## src/rtl/score_pkg.sv

```systemverilog
// Shared types and constants for the score playback sequencer:
// FSM state encoding, note-word field layout and the duration helper.
package score_pkg;

  typedef enum logic [2:0] {
    ST_IDLE  = 3'd0,
    ST_FILL  = 3'd1,
    ST_PLAY  = 3'd2,
    ST_SHIFT = 3'd3,
    ST_DONE  = 3'd4
  } state_e;

  localparam int NOTE_W    = 16;
  localparam int WIN_SLOTS = 4;
  localparam int WIN_W     = NOTE_W * WIN_SLOTS;
  localparam int DUR_W     = 8;

  localparam int PITCH_MSB = 15;
  localparam int PITCH_LSB = 8;
  localparam int DUR_MSB   = 7;
  localparam int DUR_LSB   = 0;

  localparam logic [7:0] END_PITCH = 8'hFF;

  // A zero-length note still occupies one beat.
  function automatic logic [DUR_W-1:0] note_dur(input logic [DUR_W-1:0] dur);
    return (dur == '0) ? DUR_W'(1) : dur;
  endfunction

endpackage

```

## src/rtl/score_window.sv

```systemverilog
// Four-slot look-ahead window of note words. Slot 0 is the current note and
// sits in the top 16 bits of window_o. Supports a per-slot load and a
// shift-up that discards slot 0 and clears slot 3.
module score_window
  import score_pkg::*;
(
  input  logic              clk_i,
  input  logic              reset_ni,
  input  logic              shift_i,
  input  logic              load_i,
  input  logic [1:0]        load_slot_i,
  input  logic [NOTE_W-1:0] load_data_i,
  output logic [WIN_W-1:0]  window_o
);

  logic [NOTE_W-1:0] slot_q [WIN_SLOTS];
  logic [NOTE_W-1:0] slot_d [WIN_SLOTS];

  // Next window contents: shift-up first, then an optional single-slot load.
  always_comb begin
    for (int i = 0; i < WIN_SLOTS; i++) begin
      slot_d[i] = slot_q[i];
    end
    if (shift_i) begin
      for (int i = 0; i < WIN_SLOTS - 1; i++) begin
        slot_d[i] = slot_q[i + 1];
      end
      slot_d[WIN_SLOTS-1] = '0;
    end
    if (load_i) begin
      slot_d[load_slot_i] = load_data_i;
    end
  end

  // Window storage; cleared by reset so the visible window reads zero.
  always_ff @(posedge clk_i) begin
    if (!reset_ni) begin
      for (int i = 0; i < WIN_SLOTS; i++) begin
        slot_q[i] <= '0;
      end
    end else begin
      for (int i = 0; i < WIN_SLOTS; i++) begin
        slot_q[i] <= slot_d[i];
      end
    end
  end

  assign window_o = {slot_q[0], slot_q[1], slot_q[2], slot_q[3]};

endmodule

```

## src/rtl/score_playback_sequencer.sv

```systemverilog
// Score playback sequencer: fetches note words of the selected song from a
// synchronous score ROM, keeps a 4-note look-ahead window and advances it on
// tempo beats according to each note's duration.
// Optional build macro LOOP_EN: an end marker restarts the same song with a
// one-cycle song_done pulse instead of stopping in DONE.
// ADDR_W must equal 2 + SONG_LOG2 (two song-select bits above the offset).
module score_playback_sequencer
  import score_pkg::*;
#(
  parameter int ADDR_W    = 10,
  parameter int SONG_LOG2 = 8
) (
  input  logic              clk,
  input  logic              reset,
  input  logic [1:0]        song_id,
  input  logic              start,
  input  logic              pause,
  input  logic              beat_tick,
  output logic [ADDR_W-1:0] rom_addr,
  input  logic [NOTE_W-1:0] rom_data,
  output logic [WIN_W-1:0]  next_notes,
  output logic              note_valid,
  output logic [DUR_W-1:0]  beat_in_note,
  output logic              busy,
  output logic              song_done
);

  state_e                 state_q, state_d;
  logic [1:0]             song_q, song_d;
  logic [SONG_LOG2-1:0]   fptr_q, fptr_d;
  logic [2:0]             step_q, step_d;
  logic [ADDR_W-1:0]      rom_addr_q, rom_addr_d;
  logic [DUR_W-1:0]       bin_q, bin_d;
  logic                   pend_q, pend_d;
`ifdef LOOP_EN
  logic                   done_pulse_q, done_pulse_d;
`endif

  logic                   win_shift;
  logic                   win_load;
  logic [1:0]             win_slot;
  logic [WIN_W-1:0]       window;

  logic [NOTE_W-1:0]      cur_note;
  logic                   cur_is_end;
  logic [DUR_W-1:0]       cur_dur;
  logic                   beat_go;
  logic                   note_over;

  assign cur_note   = window[WIN_W-1 -: NOTE_W];
  assign cur_is_end = (cur_note[PITCH_MSB:PITCH_LSB] == END_PITCH);
  assign cur_dur    = note_dur(cur_note[DUR_MSB:DUR_LSB]);
  // A beat counts when one is arriving now or one was held back earlier.
  assign beat_go    = (beat_tick | pend_q) & ~pause;
  // Compare at 9 bits so a 255-beat note cannot wrap the counter.
  assign note_over  = (({1'b0, bin_q} + 9'd1) == {1'b0, cur_dur});

  score_window u_window (
    .clk_i       (clk),
    .reset_ni    (reset),
    .shift_i     (win_shift),
    .load_i      (win_load),
    .load_slot_i (win_slot),
    .load_data_i (rom_data),
    .window_o    (window)
  );

  // Next-state logic for the playback FSM, fetch pointer and beat counter.
  always_comb begin
    state_d    = state_q;
    song_d     = song_q;
    fptr_d     = fptr_q;
    step_d     = step_q;
    rom_addr_d = rom_addr_q;
    bin_d      = bin_q;
    pend_d     = pend_q;
`ifdef LOOP_EN
    done_pulse_d = 1'b0;
`endif
    win_shift  = 1'b0;
    win_load   = 1'b0;
    win_slot   = 2'd0;

    case (state_q)
      ST_IDLE, ST_DONE: begin
        // Word 0 address goes out now; fptr then names the next word to fetch.
        if (start) begin
          song_d     = song_id;
          rom_addr_d = ADDR_W'({song_id, {SONG_LOG2{1'b0}}});
          fptr_d     = SONG_LOG2'(1);
          step_d     = 3'd0;
          bin_d      = '0;
          pend_d     = 1'b0;
          state_d    = ST_FILL;
        end
      end

      ST_FILL: begin
        if (beat_tick) begin
          pend_d = 1'b1;
        end
        // Addresses 1..3 go out on steps 0..2; data for word k lands on step k+1.
        if (step_q < 3'd3) begin
          rom_addr_d = ADDR_W'({song_q, fptr_q});
          fptr_d     = fptr_q + 1'b1;
        end
        if (step_q != 3'd0) begin
          win_load = 1'b1;
          win_slot = 2'(step_q - 3'd1);
        end
        if (step_q == 3'd4) begin
          step_d  = 3'd0;
          state_d = ST_PLAY;
        end else begin
          step_d = step_q + 3'd1;
        end
      end

      ST_PLAY: begin
        if (cur_is_end) begin
          pend_d = 1'b0;
`ifdef LOOP_EN
          rom_addr_d   = ADDR_W'({song_q, {SONG_LOG2{1'b0}}});
          fptr_d       = SONG_LOG2'(1);
          step_d       = 3'd0;
          bin_d        = '0;
          done_pulse_d = 1'b1;
          state_d      = ST_FILL;
`else
          state_d = ST_DONE;
`endif
        end else begin
          if (beat_tick && pause) begin
            pend_d = 1'b1;
          end
          if (beat_go) begin
            pend_d = 1'b0;
            if (note_over) begin
              win_shift  = 1'b1;
              rom_addr_d = ADDR_W'({song_q, fptr_q});
              step_d     = 3'd0;
              state_d    = ST_SHIFT;
            end else begin
              bin_d = bin_q + 1'b1;
            end
          end
        end
      end

      ST_SHIFT: begin
        if (beat_tick) begin
          pend_d = 1'b1;
        end
        // First cycle waits for the ROM; second cycle captures its word into slot 3.
        if (step_q == 3'd0) begin
          step_d = 3'd1;
        end else begin
          win_load = 1'b1;
          win_slot = 2'd3;
          fptr_d   = fptr_q + 1'b1;
          bin_d    = '0;
          step_d   = 3'd0;
          state_d  = ST_PLAY;
        end
      end

      default: begin
        state_d = ST_IDLE;
      end
    endcase
  end

  // Control and address registers; reset returns everything to IDLE with zeros.
  always_ff @(posedge clk) begin
    if (!reset) begin
      state_q    <= ST_IDLE;
      song_q     <= '0;
      fptr_q     <= '0;
      step_q     <= '0;
      rom_addr_q <= '0;
      bin_q      <= '0;
      pend_q     <= 1'b0;
`ifdef LOOP_EN
      done_pulse_q <= 1'b0;
`endif
    end else begin
      state_q    <= state_d;
      song_q     <= song_d;
      fptr_q     <= fptr_d;
      step_q     <= step_d;
      rom_addr_q <= rom_addr_d;
      bin_q      <= bin_d;
      pend_q     <= pend_d;
`ifdef LOOP_EN
      done_pulse_q <= done_pulse_d;
`endif
    end
  end

  assign rom_addr     = rom_addr_q;
  assign next_notes   = window;
  assign beat_in_note = bin_q;
  assign busy         = (state_q != ST_IDLE) && (state_q != ST_DONE);
  assign note_valid   = ((state_q == ST_PLAY) || (state_q == ST_SHIFT)) && !cur_is_end;
`ifdef LOOP_EN
  assign song_done    = done_pulse_q;
`else
  assign song_done    = (state_q == ST_DONE);
`endif

endmodule
```

## config.mk

```make
export PLATFORM = asap7
export DESIGN_NAME = score_playback_sequencer
export DESIGN_NICKNAME = d
export VERILOG_FILES = /design/src/rtl/score_pkg.sv /design/src/rtl/score_window.sv /design/src/rtl/score_playback_sequencer.sv
export SDC_FILE = /design/constraint.sdc
export NUM_CORES = 1
export LEC_CHECK = 0
export BUFFER_PORTS_ARGS = -buffer_cell BUFx2_ASAP7_75t_R
export CORE_MARGIN = 2
export CORE_UTILIZATION = 48
export CORNER = TC
export CTS_BUF_LIST = BUFx8_ASAP7_75t_R
export DETAILED_ROUTE_END_ITERATION = 8
export PLACE_DENSITY = 0.75
export SLEW_MARGIN = 30
export SYNTH_ARGS = -nofsm -noshare
export SYNTH_HDL_FRONTEND = slang
export SYNTH_SLANG_ARGS = --single-unit
```

## constraint.sdc

```tcl
# times in ps, capacitances in fF
create_clock -name clk -period 973 [get_ports clk]
set_input_delay 194.6 -clock clk [delete_from_list [all_inputs] [get_ports clk]]
set_output_delay 194.6 -clock clk [all_outputs]
set_load 1 [all_outputs]
```

# Word level (Yosys, flattened, before mapping)
# Memory sizes are Yosys's and may differ from the RTL's.
# Cells that the tools add are included.
[classes]
n_addsub = 5
n_lt_le_gt_ge = 3
eq_ne = 20
mux = 58
bitwise = 8
n_reduce_logical = 25
[op_table]
columns = ["operator", "n"]
rows = [
  ["2-to-1 mux 64 bit", 2],
  ["2-to-1 mux 16 bit", 5],
  ["2-to-1 mux 8 bit", 9],
  ["bitwise mux 64 bit", 1],
  ["2-to-1 mux 10 bit", 5],
  ["one-hot mux 8 bit (3 select lines)", 2],
  ["2-to-1 mux 3 bit", 11],
  ["demux 16 bit (select 2 bit)", 1],
  ["one-hot mux 10 bit (3 select lines)", 1],
  ["one-hot mux 3 bit (4 select lines)", 2],
  ["nonzero test 3 bit", 6],
  ["adder 8 x 1 -> 8 bit (second input constant)", 2],
  ["inequality test 2 bit (second input constant)", 8],
  ["2-to-1 mux 1 bit", 14],
  ["AND reduction 6 bit", 2],
  ["AND reduction 5 bit", 2],
  ["adder 8 x 1 -> 9 bit (second input constant)", 1],
  ["equality test 9 x 8 -> 1 bit", 1],
  ["inequality test 3 bit (second input constant)", 3],
  ["equality test 8 bit (second input constant)", 1],
  ["zero test 8 bit", 1],
  ["AND reduction 4 bit", 2],
  ["equality test 3 x 2 -> 1 bit (second input constant)", 2],
  ["equality test 3 bit (second input constant)", 2],
  ["23 further kinds", 33],
]
[totals]
ff_bits = 35
ram_bits = 64
inputBits = 23
wordCells = 127
n_memories = 1
[memory_table]
columns = ["name", "words", "word_bits", "read_ports", "rd_clocked_by_memory_dff", "wr", "line_no", "source"]
rows = [
  ["u_window.slot_q", 4, 16, 4, 0, 4, "score_window.sv:16", "logic [NOTE_W-1:0] slot_q [WIN_SLOTS];"],
]

# Depth between registers and ports, before layout
# An unclocked memory read counts as a cell.
[logic_depth]
depth_word = 12
ltp_mapped = 10

# By module
# Synthesis repeated with hierarchy kept, for this count alone.
[unflattened]
hier_cells = 706
hier_area_um2 = 83.500
[modules_own_cells]
columns = ["mod", "instances", "cells_per_inst", "area_per_inst_um2", "seq_area_each_um2"]
rows = [
  ["score_window", 1, 406, 48.129, 18.662],
  ["score_playback_sequencer", 1, 300, 35.371, 10.206],
]

# Least setup slack after synthesis
# Ideal clock, no wire load.
[synth_timing]
path_kind = "input to register"
from = "input port beat_tick"
to = "memory u_window.slot_q[0][10]"
arrival_ps = 397.6
setup_slack_ps = 555.0
stages = 8
path_buffers = 2
path_cell_list = "INVx1 AO21x1 OR2x2 NOR2x1 AND3x1 BUFx2 BUFx2 AO221x1"
[synth_rtl]
columns = ["element", "line_no", "source"]
rows = [
  ["from (decl)", "score_playback_sequencer.sv:18", "input logic beat_tick,"],
  ["to (decl)", "score_window.sv:16", ""],
]

==> results.txt <==
crit start category: flop
Slew Limit Fails: 0
crit end category: flop
Final Non-Filler Cells: 881
GR Overflow Total: 0
Via density: 7.95
drt wl/cell: 2.39 um
Vias: 7000
FMAX: 2.07 GHz
fin crit share: 0.495
Crit path required time: 1024 ps
final WL: 2.10 mm
status: finished clean
Post-Syn Area per Cell: 0.120 um^2
Boundary Pins: 108
Post-CTS Setup Bufs: 0
cell count after synthesis: 714
Distinct cells, synth: 35
Antenna diodes: 0
post-layout min period: 482 ps
Slew @ Worst Pin: 242 ps
vias in the first global route: 6005
GRT Total Usage: 0.0813
placed wire-length estimate: 1.53 mm
M3 wire length: 896 um
Nets: 803
RSZ-0062 raised after global routing: false
core footprint: 172 um^2
Setup-failing EPs final: 0
root buf cell: BUFx8
# DRC: 0
Max Fanout on Critical Path: 64
FF+latch count, synth: 99
CTS H-tree depth: 3
Max-Cap Viols: 0
initial core utilization: 0.497
pwr dens: 3650 nW/um^2
Die ar.: 301 um^2
peak supply drop: 1.53 mV
Cells after DPL: 859
gpl congestion: 0.595
M4 routed WL: 312 um
sequential area share after synthesis: 0.337
Worst-path clk slew: 20 ps
Area growth syn-to-layout: 10.8%
syn nets: 737
Routed Antenna Nets: 0
DRT Pass-1 Iters: 4
Layout Skew: 4.20 ps
I/O Buffers: 107
hold_ws: 59.7 ps
clock tree buffer depth: 2
M2 wire length: 819 um
data arrival time of the critical path: 533 ps
DIE HEIGHT: 17.4 um
cts repair resizes: 0
Hold Crit Class: flop to flop
CTS sink count: 99
setup_tns: 0 ps
Fin. Hold Viols: 0
CTS Hold Buffers Added: 0
Leakage Power: 91.5 nW
initial DRC count: 352
netlist area before placement: 85.6 um^2
largest net degree at the start of global routing: 99
Site Rows: 48
share of layout cells above drive strength 1: 0.296
Slew HR: 0.245
Synth Warn #: 1
crit path kind: flop to flop
clock tree from TritonCTS: done
worst skew pair latency: 56 ps
die width: 17.4 um
first-pass GRT wire length: 3.21 mm
CTS Buf Count: 9
layer usage:
layer | global-route usage | up-vias | part of all wire
M1 | - | 2651 | -
M2 | 0.201 | 3722 | 0.39
M3 | 0.139 | 549 | 0.43
M4 | 0.0347 | 78 | 0.15
M5 | 0.0243 | 0 | 0.035
M6 | 0 | 0 | 0
M7 | 0 | - | 0
synth_stat cells:
cell type  instances  area (um^2)
AO211x2            1        0.233
BUFx2             49         3.57
AND2x2            53         4.64
AO21x1            21         1.84
OR3x1             22         1.92
AOI21x1            1        0.117
XNOR2x2            5        0.802
DFFHQNx1          99         28.9
OAI22x1            1        0.146
INVx2              2        0.117
AOI211x1           4        0.700
AO31x2             1        0.233
NOR3x1             3        0.481
NAND3x1            1        0.160
AO32x1            14         1.63
XOR2x2             5        0.802
AO221x1           49         7.14
INVx1            101         4.42
AND5x1             1        0.117
BUFx6f             7         1.02
AO33x2             1        0.146
AOI22x1            1        0.146
OA21x2            17         1.74
AO22x1            17         2.23
OR4x1              4        0.408
OA211x2            8        0.933
OA31x2             1        0.219
AND4x1            53         5.41
AND3x1            73         6.39
OR2x2              6        0.525
NOR2x1            44         3.85
NAND2x1           32         2.80
BUFx3              5        0.437
OR5x1              5        0.583
OAI21x1            7        0.816
cell type report:
type | instances | area, um^2
fill | 909 | 77.3
multi-input combinational | 451 | 47.2
sequential | 99 | 28.9
timing repair buffer | 116 | 8.95
inverter | 103 | 4.53
tap | 96 | 2.80
clock buffer | 10 | 1.75
clock inverter | 6 | 0.802
stage by stage:
stage / instance area (um^2) / power, mW / setup slack [ps] / util
after CTS: 94.0 / 0.346 / 504 / 0.546
after floorplan: 85.6 / 0.252 / 555 / -
after detailed placement: 91.4 / 0.265 / 473 / 0.531
after global placement: 91.4 / 0.263 / 480 / 0.531
final: 94.9 / 0.346 / 491 / 0.551
after global routing: 94.9 / 0.356 / 480 / 0.551
flip-flops by register name (all words and copies together) (netlist names):
register,cells
beat_in_note,8
fptr_q,8
state_q,3
u_window.slot_q,64
pend_q,1
rom_addr,10
step_q,3
song_q,2
worst paths after layout:
path,slack [ps],start,cells past startpoint,to
max,491,beat_in_note[0],8,u_window.slot_q[3][11]
min,60,pend_q,1,pend_q
max reg2reg,491,beat_in_note[0],8,u_window.slot_q[3][11]
min reg2reg,60,pend_q,1,pend_q
where the power goes:
| group | total, mW | switching, mW | internal [mW] |
|---|---|---|---|
| Sequential | 0.143 | 0.00863 | 0.134 |
| Combinational | 0.119 | 0.0725 | 0.0464 |
| Clock | 0.0840 | 0.0454 | 0.0387 |
| Total | 0.346 | 0.126 | 0.219 |
kinds of logic after synthesis:
group                     after synthesis  synth area share
AOI/OAI and AO/OA                     144             0.213
xor gates and xnor gates               10            0.0187
buffers and inverters                 164             0.112
DFF                                    99             0.337
and+or+nand+nor                       297             0.319
worst max-delay path, cell delays in order (launching register included):
cell and delay [ps]:
DFFHQNx1 95, OR2x2 46, OA211x2 34, OR5x1 48
OR5x1 56, OR5x1 49, BUFx3 58, AO22x1 53
AND2x2 21
layout by cell type, fill, tap and decap left out, drive strengths merged, types with 3 or more instances in the layout:
cell type,n
XNOR2,5
OA211,8
OR2,6
DFFHQN,99
OR5,5
AO32,14
AND2,53
INV,108
AO21,21
OR3,22
AO22,17
AO221,49
AND4,53
NOR3,3
XOR2,5
NAND2,32
OR4,4
AOI211,4
AND3,73
BUF,126
OAI21,7
NOR2,44
OA21,17
Power figures use the tool's default switching activity.
